`src/rtl/instr_fetch_unit.sv`:
```
// Fetch stage: owns the PC, issues reads to a synchronous instruction memory and buffers
// returned words in a 2-entry queue for decode. Optional perf counters: FETCH_PERF_CNT_EN.
module instr_fetch_unit #(
    parameter int                    ADDR_WIDTH = 32,
    parameter logic [ADDR_WIDTH-1:0] RESET_PC   = '0
) (
    input  logic                  clk,
    input  logic                  reset_n,
    input  logic                  Redirect,
    input  logic [ADDR_WIDTH-1:0] RedirectPC,
    output logic                  IMemReq,
    output logic [ADDR_WIDTH-1:0] IMemAddr,
    input  logic [31:0]           IMemRdata,
    output logic                  InstrValid,
    input  logic                  InstrReady,
    output logic [31:0]           Instr,
    output logic [ADDR_WIDTH-1:0] InstrPC,
    output logic [6:0]            Opcode,
    output logic [2:0]            Funct3
`ifdef FETCH_PERF_CNT_EN
    ,
    output logic [31:0]           FetchCount,
    output logic [31:0]           FlushCount
`endif
);

    // Decode handshake: the head transfers in any cycle where InstrValid and InstrReady are
    // both high. InstrValid never depends on InstrReady; once raised it stays high until the
    // entry is taken, except that a Redirect flushes the queue regardless of the transfer.

    logic [ADDR_WIDTH-1:0] pc;
    logic [ADDR_WIDTH-1:0] inflight_pc;
    logic                  inflight;

    logic [31:0]           fifo_instr [2];
    logic [ADDR_WIDTH-1:0] fifo_pc    [2];
    logic [1:0]            count;
    logic                  rd_ptr;
    logic                  wr_ptr;

    logic                  pop;
    logic                  issue;
    logic                  fifo_wr;
    logic [2:0]            credit;
    logic [ADDR_WIDTH-1:0] redirect_target;

    assign pop     = InstrValid & InstrReady;
    assign fifo_wr = inflight & ~Redirect;

    // Entries owed to the queue after this cycle: stored + in flight - leaving now.
    assign credit = {1'b0, count} + {2'b00, inflight} - {2'b00, pop};
    assign issue  = reset_n & ~Redirect & (credit < 3'd2);

    assign redirect_target = RedirectPC & ~ADDR_WIDTH'(3);

    assign IMemReq  = issue;
    assign IMemAddr = pc;

    assign InstrValid = (count != 2'd0);
    assign Instr      = fifo_instr[rd_ptr];
    assign InstrPC    = fifo_pc[rd_ptr];
    assign Opcode     = Instr[6:0];
    assign Funct3     = Instr[14:12];

    always_ff @(posedge clk or negedge reset_n) begin
        if (!reset_n) begin
            pc          <= RESET_PC;
            inflight    <= 1'b0;
            inflight_pc <= RESET_PC;
        end else if (Redirect) begin
            pc       <= redirect_target;
            inflight <= 1'b0;
        end else if (issue) begin
            pc          <= pc + ADDR_WIDTH'(4);
            inflight    <= 1'b1;
            inflight_pc <= pc;
        end else begin
            inflight <= 1'b0;
        end
    end

    always_ff @(posedge clk or negedge reset_n) begin
        if (!reset_n) begin
            count  <= 2'd0;
            rd_ptr <= 1'b0;
            wr_ptr <= 1'b0;
        end else if (Redirect) begin
            count  <= 2'd0;
            rd_ptr <= 1'b0;
            wr_ptr <= 1'b0;
        end else begin
            if (fifo_wr) wr_ptr <= ~wr_ptr;
            if (pop)     rd_ptr <= ~rd_ptr;
            case ({fifo_wr, pop})
                2'b10:   count <= count + 2'd1;
                2'b01:   count <= count - 2'd1;
                default: count <= count;
            endcase
        end
    end

    // Storage needs no reset: nothing is visible until count says an entry is valid.
    always_ff @(posedge clk) begin
        if (fifo_wr) begin
            fifo_instr[wr_ptr] <= IMemRdata;
            fifo_pc[wr_ptr]    <= inflight_pc;
        end
    end

    no_overflow_chk : assert property (@(posedge clk) disable iff (!reset_n)
        !(fifo_wr && count == 2'd2));

`ifdef FETCH_PERF_CNT_EN
    always_ff @(posedge clk or negedge reset_n) begin
        if (!reset_n) begin
            FetchCount <= 32'd0;
            FlushCount <= 32'd0;
        end else begin
            if (pop && !Redirect) FetchCount <= FetchCount + 32'd1;
            if (Redirect)         FlushCount <= FlushCount + 32'd1;
        end
    end
`endif

endmodule

```
`config.mk`:
```
export PLATFORM = ihp-sg13g2
export DESIGN_NAME = instr_fetch_unit
export DESIGN_NICKNAME = d
export VERILOG_FILES = /design/src/rtl/instr_fetch_unit.sv
export SDC_FILE = /design/constraint.sdc
export NUM_CORES = 1
export LEC_CHECK = 0
export BUFFER_PORTS_ARGS = -buffer_cell sg13g2_buf_2
export CORE_MARGIN = 20
export CORE_UTILIZATION = 50
export CTS_CLUSTER_DIAMETER = 150
export DETAILED_ROUTE_END_ITERATION = 8
export GPL_ROUTABILITY_DRIVEN = 0
export GPL_TIMING_DRIVEN = 1
export HOLD_SLACK_MARGIN = 0.06
export PLACE_DENSITY = 0.78
export SETUP_SLACK_MARGIN = 0.15
export SYNTH_ARGS = -nofsm -noshare
export SYNTH_HDL_FRONTEND = slang
export SYNTH_SLANG_ARGS = --single-unit
```
`constraint.sdc`:
```
create_clock -name clk -period 1.2 [get_ports clk]
set_input_delay 0.3 -clock clk [delete_from_list [all_inputs] [get_ports clk]]
set_output_delay 0.3 -clock clk [all_outputs]
set_load 0.02 [all_outputs]
```
`ihp-sg13g2_excerpts/config.mk`:
```
# Excerpt of ihp-sg13g2/config.mk
# The design's config.mk overrides what is set with ?=.
export DONT_USE_CELLS += \
sg13g2_lgcp_1 \
sg13g2_sighold \
sg13g2_slgcp_1 \
sg13g2_dfrbp_2
export CORE_MARGIN ?= 17.5
export PLACE_DENSITY ?= 0.65
export MIN_ROUTING_LAYER    ?= Metal2
export MAX_ROUTING_LAYER    ?= Metal5
```
`ihp-sg13g2_excerpts/tech.lef`:
```
# Excerpt of ihp-sg13g2/lef/sg13g2_tech.lef
LAYER Metal1
  TYPE ROUTING ;
  DIRECTION HORIZONTAL ;
  PITCH 0.42 ;
  WIDTH 0.16 ;
END Metal1
LAYER Metal2
  TYPE ROUTING ;
  DIRECTION VERTICAL ;
  PITCH 0.48 ;
  WIDTH 0.20 ;
END Metal2
LAYER Metal3
  TYPE ROUTING ;
  DIRECTION HORIZONTAL ;
  PITCH 0.42 ;
  WIDTH 0.20 ;
END Metal3
LAYER Metal4
  TYPE ROUTING ;
  DIRECTION VERTICAL ;
  PITCH 0.48 ;
  WIDTH 0.20 ;
END Metal4
LAYER Metal5
  TYPE ROUTING ;
  DIRECTION HORIZONTAL ;
  PITCH 0.42 ;
  WIDTH 0.20 ;
END Metal5
# Excerpt of ihp-sg13g2/lef/sg13g2_stdcell.lef
SITE CoreSite
  CLASS CORE ;
  SIZE 0.48 BY 3.78 ;
END CoreSite
```
`ihp-sg13g2_excerpts/setRC.tcl`:
```
# Excerpt of ihp-sg13g2/setRC.tcl
# Resistance in kohm and capacitance in pF, per um of wire. Final timing uses extracted values instead.
set_layer_rc -layer Metal2 -resistance 2.53519E-03 -capacitance 1.69121E-04
set_layer_rc -layer Metal3 -resistance 1.54329E-03 -capacitance 1.82832E-04
set_layer_rc -layer Metal4 -resistance 6.31424E-04 -capacitance 1.66454E-04
set_layer_rc -layer Metal5 -resistance 6.84051E-04 -capacitance 8.57431E-05
set_wire_rc -signal -resistance 2.07259E-03 -capacitance 1.73072E-04
set_wire_rc -clock -resistance 2.48603E-03 -capacitance 1.44812E-04
```
`ihp-sg13g2_excerpts/cells.lib`:
```
/* Parts of the Liberty data used for synthesis and timing (excerpt, values as in the source).
   Cells: for some kinds of gate, the type with the most total area after synthesis of the first
   run. Some cells of the worst setup path after synthesis of the first run are included. Some of
   that path's arcs have their delay table, in full. Of an arc's conditions, only those that set its
   delay on the path are kept. Everything else is left out. */
/* ihp-sg13g2/lib/sg13g2_stdcell_typ_1p20V_25C.lib */
library (sg13g2_stdcell_typ_1p20V_25C) {
  delay_model : table_lookup;
  capacitive_load_unit (1,pf);
  leakage_power_unit : "1pW";
  time_unit : "1ns";
  voltage_unit : "1V";
  nom_temperature : 25;
  nom_voltage : 1.2;
  operating_conditions (sg13g2_stdcell_typ_1p20V_25C) {
    process : 1;
    temperature : 25;
    voltage : 1.2;
  }
  lu_table_template (TIMING_DELAY_7x7ds1) {
    variable_1 : input_net_transition;
    variable_2 : total_output_net_capacitance;
  }
  cell (sg13g2_buf_16) {
    area : 45.36;
    pin (X) {
      direction : "output";
      function : "A";
      timing () {
        related_pin : "A";
        timing_sense : positive_unate;
        timing_type : combinational;
        cell_fall (TIMING_DELAY_7x7ds1) {
          index_1 ("0.0186, 0.0966, 0.174, 0.3294, 0.6408, 1.263, 2.5074");
          index_2 ("0.001, 0.3744, 0.624, 1.0368, 1.728, 2.88, 4.8");
          values ( \
            "0.0631229, 0.12956, 0.165312, 0.223308, 0.320019, 0.480939, 0.749005", \
            "0.100157, 0.167888, 0.203552, 0.261638, 0.358405, 0.519348, 0.78702", \
            "0.124746, 0.194519, 0.230303, 0.288416, 0.385101, 0.546034, 0.813954", \
            "0.160312, 0.234926, 0.270804, 0.328902, 0.425571, 0.586231, 0.854067", \
            "0.208986, 0.292811, 0.329244, 0.386726, 0.482565, 0.643289, 0.910704", \
            "0.26891, 0.367907, 0.406347, 0.464199, 0.560185, 0.719694, 0.985989", \
            "0.346639, 0.465055, 0.50836, 0.569306, 0.66554, 0.826143, 1.0922" \
          );
        }
      }
    }
    pin (A) {
      direction : "input";
      capacitance : 0.0170499;
    }
  }
  cell (sg13g2_dfrbpq_1) {
    area : 48.9888;
    cell_leakage_power : 510.516;
    pin (Q) {
      direction : "output";
      function : "IQ";
    }
    pin (CLK) {
      direction : "input";
      capacitance : 0.00276968;
    }
    pin (D) {
      direction : "input";
      capacitance : 0.00141962;
    }
    pin (RESET_B) {
      direction : "input";
      capacitance : 0.00508666;
    }
    ff (IQ,IQN) {
      clear : "RESET_B'";
      clocked_on : "CLK";
      next_state : "D";
    }
  }
  cell (sg13g2_mux2_1) {
    area : 18.144;
    cell_leakage_power : 246.339;
    pin (X) {
      direction : "output";
      function : "(!S*A0)+(S*A1)";
    }
    pin (A0) {
      direction : "input";
      capacitance : 0.00278055;
    }
    pin (A1) {
      direction : "input";
      capacitance : 0.00288461;
    }
    pin (S) {
      direction : "input";
      capacitance : 0.00505031;
    }
  }
  cell (sg13g2_nand2_1) {
    area : 7.2576;
    cell_leakage_power : 81.2456;
    pin (Y) {
      direction : "output";
      function : "!(A*B)";
    }
    pin (A) {
      direction : "input";
      capacitance : 0.00288593;
    }
    pin (B) {
      direction : "input";
      capacitance : 0.00297812;
    }
  }
  cell (sg13g2_o21ai_1) {
    area : 9.072;
    cell_leakage_power : 126.64;
    pin (Y) {
      direction : "output";
      function : "!((A1+A2)*B1)";
    }
    pin (A1) {
      direction : "input";
      capacitance : 0.00337155;
    }
    pin (A2) {
      direction : "input";
      capacitance : 0.0033406;
    }
    pin (B1) {
      direction : "input";
      capacitance : 0.00320963;
    }
  }
  cell (sg13g2_xnor2_1) {
    area : 14.5152;
    pin (Y) {
      direction : "output";
      function : "!(A^B)";
      timing () {
        related_pin : "B";
        timing_sense : positive_unate;
        timing_type : combinational;
        when : "A";
        cell_rise (TIMING_DELAY_7x7ds1) {
          index_1 ("0.0186, 0.0966, 0.174, 0.3294, 0.6408, 1.263, 2.5074");
          index_2 ("0.001, 0.0234, 0.039, 0.0648, 0.108, 0.18, 0.3");
          values ( \
            "0.0680719, 0.134896, 0.177704, 0.248856, 0.36832, 0.567506, 0.899342", \
            "0.100331, 0.168662, 0.211868, 0.283028, 0.402285, 0.601294, 0.933372", \
            "0.121679, 0.190904, 0.234317, 0.305513, 0.424818, 0.623668, 0.955764", \
            "0.151833, 0.223555, 0.266759, 0.337825, 0.457747, 0.656362, 0.988317", \
            "0.193827, 0.272249, 0.315637, 0.386263, 0.505466, 0.704191, 1.03646", \
            "0.248798, 0.339586, 0.384086, 0.45566, 0.573466, 0.77121, 1.1025", \
            "0.320612, 0.432492, 0.480335, 0.552726, 0.672576, 0.87284, 1.20327" \
          );
        }
      }
    }
    pin (A) {
      direction : "input";
      capacitance : 0.00562179;
    }
    pin (B) {
      direction : "input";
      capacitance : 0.00508831;
    }
  }
}
```
# Word level (Yosys, flattened, before mapping)
# Memories as Yosys holds them, arrays and structs flattened.
# Cells that the tools add are included.
dict set report word_totals {
  regBits 69
  latchBits 0
  mem_bits_rw 128
  rom_bits 0
  inputBits 68
  word_cells 41
  mem_count 2
}
# name depth word_bits read_ports rd_ports_with_merged_regs write_ports line
set mem_list {}
lappend mem_list {fifo_instr 2 32 1 0 1 35} ;# logic [31:0] fifo_instr [2];
lappend mem_list {fifo_pc 2 32 1 0 1 36} ;# logic [ADDR_WIDTH-1:0] fifo_pc [2];
dict set report op_classes {
  addsub 5
  mul 0
  div 0
  magnitude_cmp 1
  eq_ne 2
  shift 0
  mux 12
  bitwise 7
  reduce_logical 6
}
# op n
set ops {}
lappend ops {{32-bit two-way mux} 2}
lappend ops {{32-bit by 3-bit adder with 32-bit output, second input constant} 1}
lappend ops {{1-bit two-way mux} 8}
lappend ops {{2-bit nonzero test} 4}
lappend ops {{1-bit AND} 4}
lappend ops {{2-bit one-hot mux with 2 select lines} 1}
lappend ops {{2-bit by 1-bit adder with 3-bit output} 1}
lappend ops {{3-bit by 2-bit < comparator with 1-bit output, second input constant} 1}
lappend ops {{1-bit inverter} 3}
lappend ops {{3-bit nonzero test} 1}
lappend ops {{3-bit by 1-bit subtractor with 3-bit output} 1}
lappend ops {{2-bit by 1-bit adder with 2-bit output, second input constant} 1}
lappend ops {{2-bit by 1-bit == test with 1-bit output, second input constant} 1}
lappend ops {{2-bit == test, second input constant} 1}
lappend ops {{2-bit two-way mux} 1}
lappend ops {{2-bit AND reduction} 1}
lappend ops {{2-bit by 1-bit subtractor with 2-bit output, second input constant} 1}

# Longest topological paths before layout
# Gate-level depths: netlist of the first run.
dict set report logic_depth {
  ltp_word 7
  ltp_mapped 8
}

# Worst setup path before layout of the first run
# Ideal clock, no wire load.
dict set report synth_timing {
  path_type {register -> register}
  startpoint {register pc[4] (netlist: IMemAddr[4])}
  endpoint {register pc[26] (netlist: IMemAddr[26])}
  t_arrival_ns 1.109
  slack_ns -0.035
  path_stages_with_launch 9
  path_buffers 3
  synth_period_minus_slack_ns 1.235
  path_cell_list {dfrbpq_1 and4_1 buf_8 nand4_1 buf_4 buf_16 nor4_2 xnor2_1 o21ai_1}
}
dict set report synth_between {
  elab_chain_len 3
}
# element line
set synth_lines {}
lappend synth_lines {{from (decl)} 31} ;# logic [ADDR_WIDTH-1:0] pc;
lappend synth_lines {{from (signal assigned)} 71} ;# pc <= redirect_target;
lappend synth_lines {{from (signal assigned)} 74} ;# pc <= pc + ADDR_WIDTH'(4);
lappend synth_lines {{32-bit by 3-bit adder with 32-bit output} 74}
lappend synth_lines {{32-bit two-way mux} 73} ;# end else if (issue) begin
lappend synth_lines {{32-bit two-way mux} 70} ;# end else if (Redirect) begin
# Every way passes these cells. The select of a mux whose other input is x is not followed.
# A chain may end at the register's enable or synchronous reset.

# Worst setup path in the final report of the first run
dict set report layout_timing {
  startpoint {register inflight}
  endpoint {register pc[20] (netlist: IMemAddr[20])}
}
dict set report layout_between {
  elab_chain_len 5
}
# element line
set layout_lines {}
lappend layout_lines {{from (decl)} 33} ;# logic inflight;
lappend layout_lines {{from (signal assigned)} 68} ;# inflight <= 1'b0;
lappend layout_lines {{from (signal assigned)} 72} ;# inflight <= 1'b0;
lappend layout_lines {{from (signal assigned)} 75} ;# inflight <= 1'b1;
lappend layout_lines {{2-bit by 1-bit adder with 3-bit output} 51} ;# assign credit = {1'b0, count} + {2'b00, inflight} - {2'b00, pop};
lappend layout_lines {{3-bit by 1-bit subtractor with 3-bit output} 51}
lappend layout_lines {{3-bit by 2-bit < comparator with 1-bit output} 52} ;# assign issue = reset_n & ~Redirect & (credit < 3'd2);
lappend layout_lines {{1-bit AND} 52}
lappend layout_lines {{2-bit nonzero test (no source line)} n/a}
# Every way passes these cells.

# Use of the excerpt's cells after synthesis of the first run
# lib_cell n area_um2
set synth_cell_usage {}
lappend synth_cell_usage {dfrbpq_1 189 9258.9}
lappend synth_cell_usage {mux2_1 217 3937.2}
lappend synth_cell_usage {o21ai_1 30 272.2}
lappend synth_cell_usage {nand2_1 35 254.0}
lappend synth_cell_usage {xnor2_1 17 246.8}
lappend synth_cell_usage {buf_16 1 45.4}
lappend synth_cell_usage {{other types (27)} 155 1712.8}
lappend synth_cell_usage {{all cells} 644 15727.2}

# Cell delays on the worst setup path before layout of the first run
# Ideal clock, no wire load.
dict set report synth_path_start {
  path_type {register -> register}
  launch_clock_arrival_ns 0.0000
}
# lib_cell pins edges input_transition_ns fanout load_cap_pF cell_delay_ns out_arrival_ns
set synth_arcs {}
lappend synth_arcs {dfrbpq_1 CLK->Q rise->rise 0.0000 5 0.0342 0.2423 0.2423}
lappend synth_arcs {and4_1 C->X rise->rise 0.1462 1 0.0087 0.2068 0.4492}
lappend synth_arcs {buf_8 A->X rise->rise 0.0628 7 0.0205 0.0850 0.5341}
lappend synth_arcs {nand4_1 A->Y rise->fall 0.0258 1 0.0036 0.0800 0.6141}
lappend synth_arcs {buf_4 A->X fall->fall 0.0808 4 0.0285 0.1116 0.7257}
lappend synth_arcs {buf_16 A->X fall->fall 0.0382 10 0.0463 0.0805 0.8062}
lappend synth_arcs {nor4_2 B->Y fall->rise 0.0252 1 0.0051 0.1332 0.9394}
lappend synth_arcs {xnor2_1 B->Y rise->rise 0.1110 1 0.0035 0.1120 1.0514}
lappend synth_arcs {o21ai_1 A2->Y rise->fall 0.0741 1 0.0014 0.0578 1.1093}
dict set report synth_capture {
  t_arrival_ns 1.1093
  required_time_ns 1.0738
  slack_ns -0.0354
}

==> implementation parameters, run 1 <==
Parameter                              Value

Clocking
  H-tree levels    5
  Clk root buf    sg13g2_buf_8
  Clock edge transition at the registers on the reported setup and hold paths    30 ps
  TritonCTS clock tree    done
  Latest clock arrival within the worst-skew pair    370 ps
  Sinks on the clock net    189
  Max Buffers Root-to-Sink    3
  Number of clock buffers inserted by TritonCTS    49

Setup path
  Critical path peak fanout    6
  Cell seen most often among critical-path stages    sg13g2_buf_1
  Arrival time reported for the critical path endpoint    1810 ps
  Cell-by-cell trace of the critical path    o21ai_1, buf_1, buf_1, buf_1, buf_1, buf_1, buf_2, a21oi_2, buf_8, nor4_2, xnor2_1, o21ai_1
  Crit Path Category    register to register
  Beginning of the worst register-to-register path    inflight
  Terminus of the critical flop-to-flop path    IMemAddr[20]
  Data required time of the critical path    1420 ps
  Endpoint kind of the worst setup timing path    register
  Worst-case reg-to-reg path depth    12
  Worst-case register-to-register setup slack    -390 ps
  Startpoint Class    register
  Termination of the worst setup path    IMemAddr[20]
  Critical-path cell with the highest stage delay    sg13g2_dfrbpq_2
  Worst path max stage delay    190 ps
  Worst setup path startpoint    inflight

Route
  Length of the first detailed-routing pass in iterations    4
  Antenna-violating nets left    0
  Count of routing violations after the opening detailed-route iteration    300
  Via/cell ratio    5.62
  Total via count after detailed routing    6,233
  Detailed-route DRC error count    0
  Routed wire length    34,800 microns
  Detailed-route wire length per cell    31.4 microns

Synth
  Post-Syn Area per Cell    24.4 sq um
  Main synth FF type    sg13g2_dfrbpq_1
  Yosys warns    1
  Leading cell types by total area after synthesis    sg13g2_dfrbpq_1, sg13g2_mux2_1, sg13g2_o21ai_1
  Sequential area share after synthesis    58.9%
  Yosys top cell area share    58.9%
  Synth cell count leaders    sg13g2_mux2_1, sg13g2_dfrbpq_1, sg13g2_nand2_1
  Post-Syn Instances    644
  Cell Area, Synth    0.0157 sq mm
  Cell type contributing the most total cell area after synthesis    sg13g2_dfrbpq_1
  Most used standard cell by instance count after synthesis    sg13g2_mux2_1
  Number of distinct standard cells referenced by the synthesized netlist    33
  Post-synthesis register bit count    189

Floorplanning
  Core region area    0.0308 sq mm
  Width of the die    217 microns
  Chip Height    217 microns
  Number of placement rows    46
  Tap Count    0
  Initial standard-cell utilization of the core    51.1%
  Die ar.    0.0472 sq mm
  Number of primary I/O pins    176

STA
  Unrepaired setup endpoints after global routing    true
  Clock Skew    7.58 ps
  WHS    92.3 ps
  Post-route fraction of the period consumed by the critical path    133%
  Worst-margin pin slew    282 ps
  Worst setup margin    -393 ps
  Final TNS setup    -21,210 ps
  Time the final worst path needs with I/O delays and setup    1590 ps
  Slew Limit Fails    0
  Number of max-fanout violations in the final report    1
  Hold violation count in the final report    0
  Tightest slew margin relative to the limit    88.8%
  FMAX    628 MHz
  Final count of negative-setup-slack endpoints    128

GRT
  Maximum number of pins on one net before global-route repair    17
  Total grt overflow    0
  Global-route wire length before repair    47,200 microns
  Global router's overall resource usage    8.69%
  Initial antenna violation count    0
  Number of global-route vias before repair    6,561

Final layout
  Layout Nets    1,171
  Fraction of layout instances using a drive strength above 1    34.6%
  Number of standard cells in the final layout excluding fillers    1,109
  Total area of multi-input combinational cells    0.00584 sq mm
  Share of the core filled with cells in the final layout    75.6%
  Area grow syn2layout    48.1%
  Number of filler instances in the final layout    1,072
  Sequential cell area    0.00932 sq mm
  Ant. Diodes    0

Job
  Total of max-cap violations    0

Power and ir drop
  Power density relative to cell area    923 mW/mm^2
  Static Leakage    748 nW
  Maximum vdd drop    9.31 mV

Min path
  Hold WC Path Type    input port to register
  Worst hold path startpoint    RedirectPC[14]
  Cell count of the worst hold path    3

Place
  Number of input and output port buffers inserted    169
  DP HPWL    22,600 microns
  Number of instances in the placed design    993
  Post-Place Setup Slack    -66.6 ps

Run status
  Violated checks    max-fanout violations, negative setup slack
  Run status    finished, violations left
## stage by stage
step,area [sq um],power [mW]
6_report,23300,21.5
3_3_place_gp,18800,14.2
4_1_cts,22000,20.9
2_1_floorplan,16900,13.1
3_5_place_dp,18800,14.3
5_1_grt,23300,22.2
## worst max-delay path, delay by kind of cell (launching register included)
family,cells,cell delay [ps]
simple gates,1,170
xor+xnor,1,140
compound gates,3,380
flops,1,190
buf+inv,7,570
## cells in the final DEF, fill, tap and decap left out, types with 5 or more instances in the layout
cell             Yosys  final
sg13g2_inv_1         6      9
sg13g2_nor4_2        7      9
sg13g2_xor2_1       14     14
sg13g2_tiehi         1    124
sg13g2_dfrbpq_2      0     33
sg13g2_buf_16        1     40
sg13g2_buf_1        28     75
sg13g2_xnor2_1      17     17
sg13g2_buf_4         5     12
sg13g2_o21ai_1      30     30
sg13g2_mux2_1      217    208
sg13g2_nand3_1      14     14
sg13g2_nand2_1      35     34
sg13g2_dfrbpq_1    189    156
sg13g2_nand4_1      12     12
sg13g2_and2_1        9      8
sg13g2_buf_8         8    151
sg13g2_nor2_1        7      7
sg13g2_buf_2        16    117
sg13g2_nor3_2        0      5
sg13g2_mux2_2        1     10
## final cells by class
class                           instances  share of cell area, %
Timing Repair Buffer                  341                   24.1
Sequential cell                       189                   40.0
Clock inverter                          3                 0.0701
Inverter                                6                  0.140
Multi-Input combinational cell        388                   25.1
Tie cell                              128                   3.99
Clock buffer                           54                   6.61
## where the power goes
group	switching, mW	total, mW	internal, mW
Clock	2.04	6.05	4.01
Sequential	0.621	11.2	10.6
Combinational	1.64	4.24	2.61
Total	4.29	21.5	17.2
## metal layers
layer   global-route usage [%]  routed length (microns)
Metal4                  0.0649                      645
Metal2                    21.4                    19500
Metal3                    14.1                    14700
Metal5                       0                        0
## kinds of logic after synthesis
logic type	share of synthesized area, %
other	0.0923
AND/OR/NAND/NOR	6.51
buffers and inverters	4.46
flip-flops	58.9
XOR/XNOR	2.86
multiplexers	25.2
AO/OA/AOI/OAI	2.04
## worst min-delay path by stage
stage	slack [ps]	to
floorplan	300	fifo_instr[0][31]
global placement	310	fifo_instr[0][24]
detailed placement	310	fifo_pc[0][23]
CTS	70	IMemAddr[25]
global route	70	IMemAddr[25]
finish	90	IMemAddr[14]
## state kept, by name, summed over array words and instances, names as in the netlist
name         cells
fifo_pc         60
inflight_pc     30
wr_ptr           1
IMemAddr        30
fifo_instr      64
rd_ptr           1
count            2
inflight         1
## timing repair
| action | 4_1_cts | 5_1_grt |
|---|---|---|
| hold buffers | 0 | 0 |
| setup buffers | 26 | 33 |
| resized for setup | 154 | 100 |
| setup endpoints to repair | 236 | 273 |
| pin swaps | 27 | 29 |
(Power assumes the default switching activity.)
==> run 2, diff against run 1 <==
--- a/config.mk
+++ b/config.mk
@@ -6,14 +6,13 @@
 export NUM_CORES = 1
 export LEC_CHECK = 0
 export BUFFER_PORTS_ARGS = -buffer_cell sg13g2_buf_2
-export CORE_MARGIN = 20
-export CORE_UTILIZATION = 50
+export CORE_MARGIN = 24
+export CORE_UTILIZATION = 30
 export CTS_CLUSTER_DIAMETER = 150
 export DETAILED_ROUTE_END_ITERATION = 8
 export GPL_ROUTABILITY_DRIVEN = 0
 export GPL_TIMING_DRIVEN = 1
 export HOLD_SLACK_MARGIN = 0.06
-export PLACE_DENSITY = 0.78
 export SETUP_SLACK_MARGIN = 0.15
 export SYNTH_ARGS = -nofsm -noshare
 export SYNTH_HDL_FRONTEND = slang
==> implementation parameters, run 2 (synthesized netlist as in run 1, its figures left out) <==
Parameter                              Value

Final layout
  Leading registers by flop count    fifo_instr (64), fifo_pc (60)
  Fraction of layout instances using a drive strength above 1    35.3% (+0.72 points)
  Most common library cell in the layout ignoring fill and taps    sg13g2_mux2_1
  Share of the core filled with cells in the final layout    47.1% (-29 points)
  Largest Register    fifo_instr
  Ant. Diodes    0 (unchanged)
  Number of filler instances in the final layout    2,765 (+160%)
  Number of standard cells in the final layout excluding fillers    1,112 (+0.27%)
  Largest register FFs    64 (unchanged)
  Layout Nets    1,173 (+0.17%)
  Area grow syn2layout    52.8%
  Commonest cells after routing, fill and taps aside    sg13g2_mux2_1, sg13g2_dfrbpq_1, sg13g2_buf_8

Route
  Metal2 Wirelength    18,600 microns (-4.5%)
  Antenna-violating nets left    0 (unchanged)
  Via/cell ratio    5.39 (-4.1%)
  DR WL Metal3    16,400 microns (+12%)
  Count of routing violations after the opening detailed-route iteration    263 (-12%)
  Routed wire length    35,300 microns (+1.3%)
  Length of the first detailed-routing pass in iterations    4 (unchanged)
  Metal4 WL post-DR    252 microns (-61%)
  Uppermost routed layer    Metal4
  Detailed-route wire length per cell    31.7 microns (+1.1%)
  Detailed-route DRC error count    0 (unchanged)
  Total via count after detailed routing    5,992 (-3.9%)

STA
  Time the final worst path needs with I/O delays and setup    1480 ps (-117 ps)
  Tightest slew margin relative to the limit    91.0% (+2.2 points)
  Number of max-fanout violations in the final report    1 (unchanged)
  FMAX    678 MHz (+8.0%)
  Worst setup margin    -276 ps (+117 ps)
  Hold violation count in the final report    0 (unchanged)
  Slew Limit Fails    0 (unchanged)
  Worst-margin pin slew    227 ps (-55.2 ps)
  Unrepaired setup endpoints after global routing    true
  Post-route fraction of the period consumed by the critical path    123% (-9.8 points)
  Clock Skew    6.59 ps (-0.991 ps)
  Final count of negative-setup-slack endpoints    129 (+0.78%)

Min path
  Hold WC Path Type    input port to register

Clocking
  Sinks on the clock net    189 (unchanged)
  Clock edge transition at the registers on the reported setup and hold paths    30 ps (about the same)
  Latest clock arrival within the worst-skew pair    370 ps (about the same)
  Max Buffers Root-to-Sink    3 (unchanged)
  Clk root buf    sg13g2_buf_8
  Number of clock buffers inserted by TritonCTS    49 (unchanged)
  H-tree levels    5 (unchanged)
  TritonCTS clock tree    done

Floorplanning
  Width of the die    277 microns (+27%)
  Chip Height    277 microns (+27%)
  Number of placement rows    59 (+28%)
  Die ar.    0.0767 sq mm (+62%)
  Number of primary I/O pins    176 (unchanged)
  Core region area    0.0511 sq mm (+66%)
  Tap Count    0 (unchanged)
  Initial standard-cell utilization of the core    30.8% (-20 points)

Setup path
  Crit Path Category    register to primary output
  Critical path peak fanout    3 (-3)
  Startpoint Class    register
  Arrival time reported for the critical path endpoint    1180 ps (-630 ps)
  Endpoint kind of the worst setup timing path    primary output
  Data required time of the critical path    900 ps (-520 ps)

Power and ir drop
  Maximum vdd drop    11.4 mV (+23%)
  Portion of total power attributed to the clock network    28.2% (about the same)
  Sw frac    19.8% (-0.15 points)
  Power density relative to cell area    900 mW/mm^2 (-2.4%)
  Static Leakage    1960 nW (+160%)
  Cell internal power dissipation    17.4 mW (+0.87%)
  Switching power    4.29 mW (about the same)
  Part of the total power dissipated in combinational logic    20.4% (+0.7 points)
  Seq pwr share    51.4% (-0.7 points)

Run status
  Run status    finished, violations left
  Violated checks    max-fanout violations, negative setup slack

GRT
  Number of global-route vias before repair    6,518 (-0.66%)
  Global-route wire length before repair    50,100 microns (+6.0%)
  Maximum number of pins on one net before global-route repair    17 (unchanged)
  Global router's overall resource usage    5.84% (-2.9 points)
  Initial antenna violation count    0 (unchanged)
  Total grt overflow    0 (unchanged)

Place
  Post-Place Setup Slack    -74.6 ps (-8.02 ps)
  Number of input and output port buffers inserted    169 (unchanged)
  Number of instances in the placed design    1,001 (+0.81%)
  DP HPWL    25,700 microns (+14%)

Job
  Total of max-cap violations    0 (unchanged)
run 2: changes by cell type in the layout (fill, tap and decap cells not counted), sizes merged:
cell | previous run | this run
buf | 395 | 397
dlygate4sd3 | 0 | 1
run 2: per-layer routing:
metal   global-route usage (%)  vias up
Metal1                       -     3223
Metal2                    13.4     2720
Metal3                    10.2       49
Metal4                       0        0
Metal5                       0        -
run 2: worst paths after layout:
path / to / cells past startpoint / start / slack (ps)
max: IMemReq / 6 / inflight / -280
min: IMemAddr[6] / 3 / RedirectPC[6] / 90
max reg2reg: IMemAddr[15] / 13 / inflight / -220
min reg2reg: fifo_instr[0][10] / 1 / fifo_instr[0][10] / 310
max in group asynchronous: IMemAddr[13] / 6 / reset_n / 340
min in group asynchronous: inflight_pc[12] / 3 / reset_n / 400
run 2: cell type report:
class                   instances  area (sq um)  share of cell area [%]
inverters                       6          32.7                   0.136
clock inverters                 3          16.3                  0.0679
multi-input cells             388          5830                    24.2
clock buffers                  55          1550                    6.44
tie cells                     128           929                    3.86
repair buffers                343          6360                    26.5
flip-flops and latches        189          9320                    38.8
run 2: worst max-delay path: stages, from the launching register on:
cell and delay (ps):
sg13g2_dfrbpq_2 190, sg13g2_o21ai_1 130, sg13g2_buf_1 100, sg13g2_a21o_2 120
sg13g2_and2_2 120, sg13g2_buf_8 80, sg13g2_buf_8 70
run 2: power by group through the flow:
stage | clock, mW | combinational, mW | sequential (mW)
floorplan | 0 | 2.02 | 11.1
global placement | 0 | 3.22 | 11.1
detailed placement | 0 | 3.25 | 11.2
CTS | 6.20 | 4.03 | 11.1
global route | 6.49 | 4.72 | 11.3
finish | 6.10 | 4.41 | 11.1
run 2: repair_timing:
| item | CTS | global route |
|---|---|---|
| setup endpoints to repair | 192 | 203 |
| resized for setup | 208 | 91 |
| hold endpoints to repair | 0 | 1 |
| hold buffers | 0 | 1 |
| pin swaps | 40 | 19 |
| setup buffers | 27 | 25 |
run 2: through the flow:
stage               TNS [ps]  area, sq um  power, mW  hold WS [ps]
detailed placement     -2820        19000       14.4           310
finish                -18890        24000       21.6          90.2
CTS                   -17070        22600       21.4          63.0
global placement       -1820        19000       14.4           308
global route          -28370        24000       22.5          62.5
floorplan                  0        16900       13.1           299
==> run 3, diff against run 2 <==
==> constraint.sdc (replaced) <==
create_clock -name clk -period 1.8 [get_ports clk]
set_input_delay 0.45 -clock clk [delete_from_list [all_inputs] [get_ports clk]]
set_output_delay 0.45 -clock clk [all_outputs]
set_load 0.02 [all_outputs]
==> implementation parameters, run 3 (synthesized netlist as in run 1, its figures left out) <==
Parameter                              Value

Run status
  Run status    finished, violations left
  Violated checks    max-fanout violations

GRT
  Layer with the highest usage    Metal2
  Maximum number of pins on one net before global-route repair    17 (unchanged)
  Number of global-route vias before repair    6,109 (-6.3%)
  Metal4 Track Usage GR    0% (unchanged)
  Metal2 routing resource usage after global routing    11.7% (-1.7 points)
  Global router's overall resource usage    5.36% (-0.48 points)
  Initial antenna violation count    0 (unchanged)
  Global-route wire length before repair    46,200 microns (-7.8%)
  Total grt overflow    0 (unchanged)
  Metal3 track utilization from global routing    9.84% (-0.35 points)

Final layout
  Fraction of layout instances using a drive strength above 1    25.7% (-9.6 points)
  Share of the core filled with cells in the final layout    38.8% (-8.3 points)
  Largest Register    fifo_instr
  Most common library cell in the layout ignoring fill and taps    sg13g2_mux2_1
  Ant. Diodes    0 (unchanged)
  Leading registers by flop count    fifo_instr (64), fifo_pc (60)
  Commonest cells after routing, fill and taps aside    sg13g2_mux2_1, sg13g2_dfrbpq_1, sg13g2_buf_2
  Summed area of non-filler cells in the final layout    0.0198 sq mm (-18%)
  Layout Nets    1,075 (-8.4%)
  Area grow syn2layout    25.8%
  Largest register FFs    64 (unchanged)

Setup path
  Data required time of the critical path    1350 ps (+450 ps)
  Stages on the worst setup path    4 (-2)
  Endpoint kind of the worst setup timing path    primary output
  Critical-path cell with the highest stage delay    sg13g2_dfrbpq_2
  Worst path max stage delay    230 ps (+40 ps)
  Startpoint Class    register
  Arrival time reported for the critical path endpoint    1110 ps (-70 ps)
  Cell seen most often among critical-path stages    sg13g2_buf_8
  Kind of cell with the highest combined delay on the critical path    buffers and inverters
  Crit Path Category    register to primary output
  Worst-case reg-to-reg path depth    6 (-7)
  Number of buffers and inverters on the critical path    3 (unchanged)
  Critical path peak fanout    8 (+5)
  Cell-by-cell trace of the critical path    buf_8, buf_2, mux2_2, buf_8

Clocking
  Clk root buf    sg13g2_buf_8
  Latest clock arrival within the worst-skew pair    370 ps (about the same)
  Number of clock buffers inserted by TritonCTS    49 (unchanged)
  Max Buffers Root-to-Sink    3 (unchanged)
  CTS Hold Bufs    0 (unchanged)
  TritonCTS clock tree    done
  Clock edge transition at the registers on the reported setup and hold paths    30 ps (about the same)
  H-tree levels    5 (unchanged)
  Sinks on the clock net    189 (unchanged)

Route
  Detailed-route DRC error count    0 (unchanged)
  Antenna-violating nets left    0 (unchanged)
  Detailed-route wire length per cell    31.0 microns (-2.5%)
  Via/cell ratio    5.36 (-0.58%)
  Count of routing violations after the opening detailed-route iteration    162 (-38%)
  Length of the first detailed-routing pass in iterations    4 (unchanged)
  Routed wire length    31,200 microns (-12%)
  Total via count after detailed routing    5,400 (-9.9%)

STA
  Slew Limit Fails    0 (unchanged)
  Worst-margin pin slew    281 ps (+54.1 ps)
  Hold violation count in the final report    0 (unchanged)
  Post-route fraction of the period consumed by the critical path    86.7%
  Unrepaired setup endpoints after global routing    false
  Worst setup margin    239 ps (+515 ps)
  Final count of negative-setup-slack endpoints    0 (-100%)
  Number of max-fanout violations in the final report    1 (unchanged)
  Final TNS setup    0 ps (+18,890 ps)
  Clock Skew    3.61 ps (-2.98 ps)
  Tightest slew margin relative to the limit    88.8% (-2.2 points)
  Time the final worst path needs with I/O delays and setup    1560 ps
  FMAX    641 MHz

Place
  Area post-placement    0.0181 sq mm (-4.6%)
  Number of input and output port buffers inserted    169 (unchanged)
  DP HPWL    24,900 microns (-3.0%)
  Post-Place Setup Slack    161 ps (+235 ps)

Power and ir drop
  Power density relative to cell area    678 mW/mm^2 (-25%)
  Static Leakage    2090 nW (+6.6%)
  Maximum vdd drop    8.00 mV (-30%)

Floorplanning
  Initial standard-cell utilization of the core    30.8% (unchanged)
  Die ar.    0.0767 sq mm (unchanged)
  Tap Count    0 (unchanged)
  Number of placement rows    59 (unchanged)
  Core region area    0.0511 sq mm (unchanged)
  Number of primary I/O pins    176 (unchanged)
  Width of the die    277 microns (unchanged)
  Chip Height    277 microns (unchanged)

Job
  Total of max-cap violations    0 (unchanged)

Min path
  Cell count of the worst hold path    3 (unchanged)
  Hold WC Path Type    input port to register
run 3: worst paths after layout:
path | start | to | slack, ps
min in group asynchronous | reset_n | inflight_pc[11] | 480
max reg2reg | IMemAddr[13] | IMemAddr[27] | 400
min | RedirectPC[20] | IMemAddr[20] | 240
min reg2reg | fifo_pc[1][5] | fifo_pc[1][5] | 310
max in group asynchronous | reset_n | inflight_pc[4] | 730
max | rd_ptr | Funct3[2] | 240
run 3: layer usage:
layer / part of all wire (%) / wire length, microns / vias to the layer above
Metal2: 50 / 15500 / 2362
Metal3: 50 / 15700 / 32
Metal4: 0.27 / 85 / 0
Metal1: - / - / 3006
Metal5: 0 / 0 / -
run 3: metrics by stage:
step / instances / hold WS, ps / total power, mW
after CTS: 1004 / 217 / 13.5
after floorplan: 770 / 299 / 8.70
final: 1008 / 243 / 13.4
after global routing: 1008 / 217 / 14.0
after detailed placement: 951 / 309 / 9.53
after global placement: 951 / 308 / 9.49
run 3: cell type report:
type | count | area (sq um)
clock buffers | 49 | 1500
clock inverters | 3 | 16.3
fillers | 3107 | 31300
inverters | 6 | 32.7
multi-input cells | 388 | 5750
flip-flops and latches | 189 | 9260
tie cells | 128 | 929
repair buffers | 245 | 2290
run 3: where the power goes:
group	switching (mW)	internal [mW]
clock network	1.30	2.64
logic	0.941	1.11
registers	0.390	7.04
run 3: worst reg2reg max path: stages, from the launching register on:
cell and delay [ps]:
sg13g2_dfrbpq_1 250, sg13g2_and3_1 210, sg13g2_nand4_1 270, sg13g2_buf_1 210
sg13g2_nor4_2 150, sg13g2_xnor2_1 120, sg13g2_o21ai_1 60
run 3: timing repair:
action | CTS | global route
gates resized for setup | 12 | 13
endpoints found under the setup margin | 54 | 50
pin swaps | 1 | 1
setup buffers | 1 | 4
cloned | 0 | 0
